<file path="src/rtl/pipe_pkg.sv">
// Shared pipeline types and constants for the hazard/forwarding logic.
package pipe_pkg;

  localparam int REG_AW = 5;
  localparam int FWD_RF = 0;

  typedef struct packed {
    logic              valid;
    logic [REG_AW-1:0] rd;
    logic              is_load;
  } sb_entry_t;

endpackage

</file>
<file path="src/rtl/hazard_scoreboard.sv">
// Shift-register scoreboard of in-flight register writers downstream of execute.
// Entry 0 is youngest; the oldest entry drives the register-file retire port.
module hazard_scoreboard
  import pipe_pkg::*;
#(
  parameter int REG_AW = pipe_pkg::REG_AW,
  parameter int DEPTH  = 2
) (
  input  logic                           clk,
  input  logic                           rst,
  input  logic                           bubble,
  input  logic                           in_valid,
  input  logic [REG_AW-1:0]              in_rd,
  input  logic                           in_is_load,
  output logic [DEPTH-1:0]               sb_valid,
  output logic [DEPTH-1:0][REG_AW-1:0]   sb_rd,
  output logic [DEPTH-1:0]               sb_is_load,
  output logic                           retire_valid,
  output logic [REG_AW-1:0]              retire_rd
);

  always_ff @(posedge clk or posedge rst) begin
    if (rst) begin
      sb_valid   <= '0;
      sb_rd      <= '0;
      sb_is_load <= '0;
    end else begin
      sb_valid[0]   <= in_valid & ~bubble;
      sb_rd[0]      <= in_rd;
      sb_is_load[0] <= in_is_load;
      for (int i = 1; i < DEPTH; i++) begin
        sb_valid[i]   <= sb_valid[i-1];
        sb_rd[i]      <= sb_rd[i-1];
        sb_is_load[i] <= sb_is_load[i-1];
      end
    end
  end

  assign retire_valid = sb_valid[DEPTH-1];
  assign retire_rd    = sb_rd[DEPTH-1];

endmodule

</file>
<file path="src/rtl/hazard_fwd_unit.sv">
// Hazard detection, operand forwarding and branch flush for the RV32 pipeline.
// Define HAZARD_PERF_EN to implement the stall/flush performance counters.
module hazard_fwd_unit
  import pipe_pkg::*;
#(
  parameter  int REG_AW   = pipe_pkg::REG_AW,
  parameter  int DEPTH    = 2,
  parameter  int LOAD_LAT = 1,
  localparam int SEL_W    = $clog2(DEPTH + 1)
) (
  input  logic              clk,
  input  logic              rst,
  input  logic              id_valid,
  input  logic [REG_AW-1:0] id_rs1,
  input  logic [REG_AW-1:0] id_rs2,
  input  logic              id_rs1_used,
  input  logic              id_rs2_used,
  input  logic [REG_AW-1:0] id_rd,
  input  logic              id_rd_we,
  input  logic              id_is_load,
  input  logic              br_taken,
  output logic              stall_f,
  output logic              flush_fd,
  output logic              issue,
  output logic [SEL_W-1:0]  fwd_a_sel,
  output logic [SEL_W-1:0]  fwd_b_sel,
  output logic              retire_valid,
  output logic [REG_AW-1:0] retire_rd,
  output logic [31:0]       stall_cnt,
  output logic [31:0]       flush_cnt
);

  logic [DEPTH-1:0]             sb_valid;
  logic [DEPTH-1:0][REG_AW-1:0] sb_rd;
  logic [DEPTH-1:0]             sb_is_load;
  logic                         busy_a;
  logic                         busy_b;

  hazard_scoreboard #(
    .REG_AW (REG_AW),
    .DEPTH  (DEPTH)
  ) u_sb (
    .clk          (clk),
    .rst          (rst),
    .bubble       (~issue),
    .in_valid     (id_valid & id_rd_we & (id_rd != '0)),
    .in_rd        (id_rd),
    .in_is_load   (id_is_load),
    .sb_valid     (sb_valid),
    .sb_rd        (sb_rd),
    .sb_is_load   (sb_is_load),
    .retire_valid (retire_valid),
    .retire_rd    (retire_rd)
  );

  // Scan oldest to youngest so the youngest match overwrites older ones.
  always_comb begin
    fwd_a_sel = SEL_W'(FWD_RF);
    fwd_b_sel = SEL_W'(FWD_RF);
    busy_a    = 1'b0;
    busy_b    = 1'b0;
    for (int i = DEPTH - 1; i >= 0; i--) begin
      if (id_rs1_used && (id_rs1 != '0) && sb_valid[i] && (sb_rd[i] == id_rs1)) begin
        fwd_a_sel = SEL_W'(i + 1);
        busy_a    = sb_is_load[i] && (i < LOAD_LAT);
      end
      if (id_rs2_used && (id_rs2 != '0) && sb_valid[i] && (sb_rd[i] == id_rs2)) begin
        fwd_b_sel = SEL_W'(i + 1);
        busy_b    = sb_is_load[i] && (i < LOAD_LAT);
      end
    end
  end

  assign stall_f  = id_valid & (busy_a | busy_b);
  assign issue    = id_valid & ~stall_f;
  assign flush_fd = br_taken & issue;

`ifdef HAZARD_PERF_EN
  always_ff @(posedge clk or posedge rst) begin
    if (rst) begin
      stall_cnt <= '0;
      flush_cnt <= '0;
    end else begin
      if (stall_f && (stall_cnt != '1)) stall_cnt <= stall_cnt + 32'd1;
      if (flush_fd && (flush_cnt != '1)) flush_cnt <= flush_cnt + 32'd1;
    end
  end
`else
  assign stall_cnt = '0;
  assign flush_cnt = '0;
`endif

endmodule

</file>
<file path="config.mk">
export PLATFORM = asap7
export DESIGN_NAME = hazard_fwd_unit
export DESIGN_NICKNAME = d
export VERILOG_FILES = /design/src/rtl/pipe_pkg.sv /design/src/rtl/hazard_scoreboard.sv /design/src/rtl/hazard_fwd_unit.sv
export SDC_FILE = /design/constraint.sdc
export NUM_CORES = 1
export LEC_CHECK = 0
export ABC_AREA = 1
export BUFFER_PORTS_ARGS = -buffer_cell BUFx3_ASAP7_75t_R
export CAP_MARGIN = 15
export CORE_MARGIN = 0.75
export CORE_UTILIZATION = 45
export CORNER = BC
export CTS_BUF_LIST = BUFx2_ASAP7_75t_R
export DETAILED_ROUTE_END_ITERATION = 10
export GPL_TIMING_DRIVEN = 0
export PLACE_DENSITY = 0.95
export SETUP_SLACK_MARGIN = 5.0
export SLEW_MARGIN = 5
export SYNTH_ARGS = -nofsm -noshare
export SYNTH_HDL_FRONTEND = slang
export SYNTH_SLANG_ARGS = --single-unit
</file>
<file path="constraint.sdc">
# times in ps, capacitances in fF
create_clock -name clk -period 204 [get_ports clk]
set_input_delay 10.2 -clock clk [delete_from_list [all_inputs] [get_ports clk]]
set_output_delay 10.2 -clock clk [all_outputs]
set_load 10 [all_outputs]
</file>
# After elaboration in Yosys (flattened, before gate mapping)
# Cells that the tools add are included.
# word_totals
out_inout_bits	77
rom_bits	0
mem_bits_rw	0
inputBits	23
register_bits	13
elab_cells	35
latchBits	0
n_memories	0
# op_classes
n_reduce_logical	13
muxes	6
order_cmp	0
add_sub_neg	0
n_mul	0
bitwise_logic	8
n_shift	0
n_eq_ne	4
div_mod_pow	0
# ops
operator	n
5-bit == test	4
5-bit nonzero test	3
1-bit logical AND	10
2-bit two-way mux	4
1-bit AND	6
1-bit two-way mux	2
1-bit NOT	1
1-bit bitwise OR	1

# Depth between registers and ports, before layout
# Gate-level depths: netlist of run 1.
# depth
ltp_word	10
depth_mapped	7
depth_no_buf	6

# Hierarchy
# Synthesis of run 1 repeated with hierarchy kept, for this count alone.
# hier_totals
hier_cells	166
area_unflattened_um2	18.487
# by_module_without_submodules
mod	seq_area_each_um2	area_each_um2	cells_each	n_inst
hazard_fwd_unit	0.000	11.839	128	1
hazard_scoreboard	5.307	6.648	38	1

# Worst setup path before layout of run 1
# OpenSTA, ideal clock, no wires.
# synth_timing
path_kind	flip-flop to output port
from	register u_sb.sb_rd[2] (netlist name)
to	output port flush_fd
t_arrival_ps	202.7
n_path_buf	0
required_ps	193.8
path_stages_with_launch	6
path_slack_ps	-8.9
path_cell_list	DFFASRHQNx1 -> XNOR2x2 -> NOR2x1 -> NAND3x2 -> AOI21x1 -> NOR3x1
# synth_via
elab_chain_len	8
elab_cells_between_ends	11
cone_classes	eq/ne (2); mux (2); bitwise (5); reduce/logical (2)
# synth_lines
element	line_no	rtl
start, declared	hazard_scoreboard.sv:16	output logic [DEPTH-1:0][REG_AW-1:0] sb_rd,
start signal, assigned by index	hazard_scoreboard.sv:33	sb_rd[i] <= sb_rd[i-1];
5-bit == test (on tied branches)	hazard_fwd_unit.sv:63, hazard_fwd_unit.sv:67	
1-bit logical AND (on tied branches)	hazard_fwd_unit.sv:63, hazard_fwd_unit.sv:67	
1-bit two-way mux (on tied branches)	hazard_fwd_unit.sv:63, hazard_fwd_unit.sv:67	
1-bit bitwise OR *	hazard_fwd_unit.sv:74	assign stall_f = id_valid & (busy_a | busy_b);
1-bit AND *	hazard_fwd_unit.sv:74	
named net stall_f	hazard_fwd_unit.sv:22	output logic stall_f,
1-bit NOT *	hazard_fwd_unit.sv:75	assign issue = id_valid & ~stall_f;
1-bit AND *	hazard_fwd_unit.sv:75	
1-bit AND *	hazard_fwd_unit.sv:76	assign flush_fd = br_taken & issue;
end, declared	hazard_fwd_unit.sv:23	output logic flush_fd,
# The timed path passes the listed nets; every way through them passes the cells marked *.

# Final worst setup path of run 1
# layout_timing
from	register u_sb.sb_rd[0] (netlist name)
to	output port flush_fd
# layout_via
elab_chain_len	8
elab_cells_between_ends	11
cone_classes	eq/ne (2); mux (2); bitwise (5); reduce/logical (2)
# layout_lines
element	line_no
5-bit == test (on tied branches)	hazard_fwd_unit.sv:63, hazard_fwd_unit.sv:67
1-bit logical AND (on tied branches)	hazard_fwd_unit.sv:63, hazard_fwd_unit.sv:67
1-bit two-way mux (on tied branches)	hazard_fwd_unit.sv:63, hazard_fwd_unit.sv:67
1-bit bitwise OR *	hazard_fwd_unit.sv:74
1-bit AND *	hazard_fwd_unit.sv:74
1-bit NOT *	hazard_fwd_unit.sv:75
1-bit AND *	hazard_fwd_unit.sv:75
1-bit AND *	hazard_fwd_unit.sv:76
# Mark *: on every way between the ends. The rest lies on a longest branch, timed or not.

==> out/results.tsv, run 1 <==
metric	value	unit
violated checks	negative setup slack	
Arr. time, crit path	202	ps
P per Cell Area	12800	nW/um^2
Avg Inst Size Synth	0.116	sq um
M4 wire length	52	microns
peak supply drop	3.60	mV
unrepaired setup endpoints after global routing	yes	
Rel. slew slack	75.6	%
M2 wire length	89	microns
Max Slew Vio Count	0	
# H-tree levels	1	
# IOs	100	
slowest stage delay, CP	54	ps
Total Power	366	uW
vias per cell	4.17	
Crit path required time	194	ps
DR WL M3	159	microns
Max Freq	4720	MHz
Setup Slack @ Placement	15.3	ps
Slew @ Worst Pin	77.9	ps
M2 Track Usage GR	11.2	%
Antenna diodes	0	
via count	1417	
Final #Nets	318	
Core Rows	23	
main area contributors after synthesis	BUFx2 (27%), DFFASRHQNx1 (26%), XOR2x2 (9.4%)	
Synth-to-Final Area Change	52.0	%
crit-path max FO	4	
post-layout min period	212	ps
Starting Density	47.2	%
crit share post-route	104	%
final cell count without fillers	340	
critical path's top delay family	flip-flops	
Detailed Place HPWL	301	microns
DIE WIDTH	7.97	microns
Worst setup SP type	flop	
Routed Antenna Nets	0	
CTS tree	done	
crit end category	output port	
Post-Syn Area	18.8	sq um
synthesized flop and latch total	13	
DIE AREA	63.5	sq um
Worst-Skew Late Latency	30	ps
TritonCTS Buffers	3	
CTS Sinks	13	
Overflow after GRT	0	
global-route usage over all layers	7.30	%
MaxCap Viol Count	0	
fraction of layout cells with a size suffix above 1	51.7	%
Final Hold Viols	0	
post-synth top area share	26.7	%
Final setup viols	3	
Netlist cell types	30	
clock slew at reported path FFs	17	ps
Static Leak	16.5	nW
Final WS setup	-8.06	ps
Global Route M4 Usage	3.17	%
global-route wire length before repair	567	microns
outcome	finished with violations	
core area	39.9	sq um
largest buffer count on any clock path	2	
pin count of the biggest net entering global routing	14	
final core utilization	71.8	%
WS Path Type	flop to output port	
number of placed instances, taps included	317	
final wirelength	350	microns
initial drt markers	12	
Ys Warns	1	
Synth area leader	BUFx2	
Die H	7.97	microns
sequential area share after synthesis	26.2	%
worst path bufs/invs	1	
GR Util M3	15.7	%
root buffer selected by CTS	BUFx2	
drt first pass iters	3	
Min-Delay Path Class	primary input to flop	
slowest stage cell, crit path	DFFASRHQNx1	
Wirelength per Cell	1.03	microns
Top Usage Layer GRT	M3	
I/O Buffers	33	
gpl congestion	0.506	
DRC viols	0	
vias in the first global route	1473	
crit-path cells	XOR2x2 -> NAND2x1 -> NOR2x1 -> NAND3x1 -> AOI21x1 -> NOR3x2 -> BUFx6f	
Cells after Synth	163	
WHS	0.983	ps
Clock Skew	1.41	ps
area by class of cell:
class | instances | area [sq um]
fill | 211 | 11.3
tie | 77 | 3.37
multi-input combinational | 57 | 7.92
tap | 46 | 1.34
sequential | 13 | 4.93
buffer | 71 | 5.26
inverter | 20 | 0.904
timing repair buffer | 52 | 4.62
clock buffer | 4 | 0.292
logic make-up after synthesis:
| family | after synthesis | synth area share, % |
|---|---|---|
| buffers and inverters | 91 | 32.7 |
| other | 2 | 0.464 |
| XOR/XNOR | 20 | 17.4 |
| flip-flops | 13 | 26.2 |
| AND/OR/NAND/NOR | 27 | 16.6 |
| AO/OA/AOI/OAI | 10 | 6.66 |
synthesized netlist by cell type:
master and n:
AND3x1 2, AND4x1 3, AND5x1 1, AO22x1 1, AOI21x1 4, AOI22x1 1
BUFx2 69, BUFx3 1, BUFx6f 1, DFFASRHQNx1 13, INVx1 19, INVx2 1
NAND2x1 3, NAND2x2 1, NAND3x1 1, NAND3x2 1, NOR2x1 8, NOR2x2 1
NOR3x1 4, OA21x2 1, OAI21x1 1, OAI22x1 2, OR2x2 1, OR4x1 1
TIEHIx1 1, TIELOx1 1, XNOR2x1 1, XNOR2x2 4, XOR2x1 4, XOR2x2 11
cells in the final DEF (no fill, tap or decap), types with 6 or more instances in the layout:
cell type,synthesis,layout
BUFx3,1,33
TIELOx1,1,64
DFFASRHQNx1,13,13
XOR2x2,11,11
NOR2x1,8,6
TIEHIx1,1,13
INVx1,19,18
BUFx6f,1,6
BUFx2,69,88
through the flow:
stage,TNS [ps],cell area (sq um)
4_1_cts,-21.9,28.5
3_3_place_gp,0,26.6
6_report,-21.2,28.6
3_5_place_dp,0,26.6
5_1_grt,-51.9,28.6
2_1_floorplan,-2.69,22.4
sequential cells by signal (all words and copies together), names as in the netlist:
| signal | cells |
|---|---|
| u_sb.sb_rd | 5 |
| u_sb.sb_valid | 2 |
| u_sb.retire_rd | 5 |
| u_sb.sb_is_load | 1 |
layer usage:
layer	vias up	share of wire (%)
M1	603	-
M2	634	25
M3	125	45
M4	55	15
M5	0	14
M6	0	0
M7	-	0
worst min-delay path, stage by stage:
cell and delay (ps):
BUFx2 11, BUFx3 12, BUFx2 12
timing repair:
action | 4_1_cts | 5_1_grt
resized for setup | 8 | 3
pin swaps | 7 | 3
hold buffers | 15 | 0
cloned | 0 | 0
setup buffers | 3 | 1
endpoints found under the setup margin | 5 | 6
endpoints found under the hold margin | 20 | 0
power by group:
group / leakage [nW] / switching, mW / total, mW / internal, mW
Sequential: 1.53 / 0.00619 / 0.0853 / 0.0791
Clock: 0.174 / 0.0304 / 0.0564 / 0.0260
Combinational: 14.8 / 0.149 / 0.224 / 0.0750
path summary, 6_finish.rpt:
path | start | endpoint | slack [ps] | cells past startpoint
min | id_rd[1] | u_sb.sb_rd[1] | 1 | 3
max | u_sb.sb_rd[0] | flush_fd | -8 | 7
min in group asynchronous | rst | u_sb.sb_rd[3] | 5 | 3
max reg2reg | u_sb.sb_rd[3] | u_sb.sb_valid[0] | 23 | 7
min reg2reg | u_sb.sb_valid[0] | u_sb.sb_valid[1] | 38 | 1
max in group asynchronous | rst | u_sb.retire_rd[2] | 184 | 3
(Power assumes the default switching activity.)
==> inputs of run 2 (changes only) <==
- CTS_CLUSTER_DIAMETER: default -> 50
- SYNTH_HIERARCHICAL: default -> 1
- SYNTH_MINIMUM_KEEP_SIZE: default -> 0
==> out/results.tsv, run 2 <==
metric	value	unit	change
outcome	finished with violations		
violated checks	negative setup slack		
vias per cell	4.15		-0.42%
Overflow after GRT	0		unchanged
Wirelength per Cell	1.03	microns	-0.33%
MaxCap Viol Count	0		unchanged
Rel. slew slack	75.7	%	about the same
most frequent cells in the layout	BUFx2 (89), TIELOx1 (64), BUFx3 (35)		
Setup TNS	-6.10	ps	+15.1 ps
R2R setup slack	7	ps	-16 ps
fraction of layout cells with a size suffix above 1	52.3	%	+0.63 points
vias in the first global route	1436		-2.5%
Slew @ Worst Pin	77.9	ps	-0.0389 ps
Cells after Synth	164		+0.61%
Routed Antenna Nets	0		unchanged
final core utilization	72.0	%	+0.26 points
Avg Inst Size Synth	0.110	sq um	-4.7%
sw frac	50.5	%	-0.23 points
CTS Sinks	13		unchanged
core area	39.2	sq um	-1.7%
Pint	175	uW	-2.7%
largest buffer count on any clock path	2		unchanged
global-route wire length before repair	560	microns	-1.2%
peak supply drop	3.65	mV	+1.5%
# IOs	100		unchanged
Post-Syn Area	18.1	sq um	-4.1%
Worst setup SP type	flop		
Static Leak	16.4	nW	-0.46%
clock slew at reported path FFs	16	ps	about the same
Worst-Skew Late Latency	30	ps	about the same
Antenna diodes	0		unchanged
global-route usage over all layers	7.25	%	-0.043 points
Starting Density	46.0	%	-1.2 points
Final WS setup	-4.09	ps	+3.97 ps
initial drt markers	10		-2
root buffer selected by CTS	BUFx2		
unrepaired setup endpoints after global routing	yes		
Max Slew Vio Count	0		unchanged
gpl congestion	0.502		-0.79%
post-layout min period	208	ps	-3.97 ps
crit-path max FO	3		-1
Synth-to-Final Area Change	56.4	%	
Clk pwr share	15.6	%	+0.2 points
Crit path required time	194	ps	about the same
DIE AREA	61.4	sq um	-3.3%
Die H	7.84	microns	-1.7%
Detailed Place HPWL	310	microns	+3.0%
via count	1436		+1.3%
Max Freq	4810	MHz	+1.9%
Min-Delay Path Class	primary input to flop		
commonest non-fill, non-tap cell in the layout	BUFx2		
final wirelength	355	microns	+1.4%
Final setup viols	2		-1
Core Rows	23		unchanged
worst r2r src	u_sb/sb_rd[3]		
Hold Path Depth	4		+1
Final Hold Viols	0		unchanged
Total Power	354	uW	-3.1%
critical hold path startpoint	id_valid		
Flop pwr share	22.5	%	-0.8 points
Critical R2R Capture	u_sb/sb_valid[0]		
WS Path Type	flop to output port		
crit end category	output port		
pin count of the biggest net entering global routing	14		unchanged
P per Cell Area	12500	nW/um^2	-1.8%
# H-tree levels	1		unchanged
Worst Hold Endpoint	u_sb/sb_valid[0]		
TritonCTS Buffers	3		unchanged
drt first pass iters	2		-1
Psw	179	uW	-3.6%
CP startpoint	u_sb/sb_rd[3]		
DIE WIDTH	7.84	microns	-1.7%
DRC viols	0		unchanged
Register-to-Register Path Depth	12		+5
Clock Skew	1.44	ps	+0.0386 ps
Comb power frac	61.9	%	+0.6 points
WHS	1.14	ps	+0.158 ps
Arr. time, crit path	198	ps	-4 ps
Final #Nets	324		+1.9%
Ys Warns	33		+32
I/O Buffers	35		+6.1%
Setup Slack @ Placement	21.9	ps	+6.64 ps
crit share post-route	102	%	-1.9 points
CTS tree	done		
## run 2: per-layer routing
| layer | part of all wire, % | GRT usage, % | routed length [microns] |
|---|---|---|---|
| M2 | 28 | 11.6 | 101 |
| M3 | 46 | 15.1 | 165 |
| M7 | 0 | 0 | 0 |
| M6 | 0 | 0 | 0 |
| M4 | 12 | 3.99 | 44 |
| M5 | 12 | 5.02 | 43 |
## run 2: what timing repair did
action                     4_1_cts  5_1_grt
pin swaps                        9        5
setup buffers                    5        3
setup endpoints to repair        5        6
cloned                           0        0
hold endpoints to repair        20        1
gates resized for setup          9        7
hold buffers                    14        1
## run 2: worst max path at each step
stage / endpoint / slack (ps)
finish: flush_fd / -4
global placement: issue / 25
floorplan: u_sb/sb_valid[0] / -3
detailed placement: issue / 22
global route: flush_fd / -14
CTS: flush_fd / -5
## run 2: cell type report
type	count	area, sq um
Multi-Input combinational cell	52	6.68
Inverter	27	1.37
Tie cell	77	3.37
Fill cell	223	11.0
Timing Repair Buffer	57	5.18
Clock buffer	4	0.292
Sequential cell	13	4.93
Tap cell	46	1.34
Buffer	70	5.10
## run 2: power by group through the flow
stage | Clock [mW] | Combinational, mW | Sequential [mW]
final | 0.0551 | 0.219 | 0.0798
after CTS | 0.0562 | 0.216 | 0.0798
after global routing | 0.0593 | 0.226 | 0.0799
after global placement | 0 | 0.205 | 0.0814
after floorplan | 0 | 0.180 | 0.0814
after detailed placement | 0 | 0.206 | 0.0816
## run 2: critical path, cell delays in order (launching register included)
cell	delay, ps
DFFASRHQNx1	43
INVx2	11
INVx2	9
NAND2x1	8
NAND3x1	14
NOR2x1	11
NAND3x1	17
AOI21x1	21
NOR3x1	14
BUFx6f	19
## run 2: metrics by stage
step | instance area (sq um) | instances
after floorplan | 21.4 | 239
after global placement | 25.8 | 320
after detailed placement | 25.8 | 320
after CTS | 27.8 | 343
after global routing | 28.3 | 346
final | 28.3 | 346
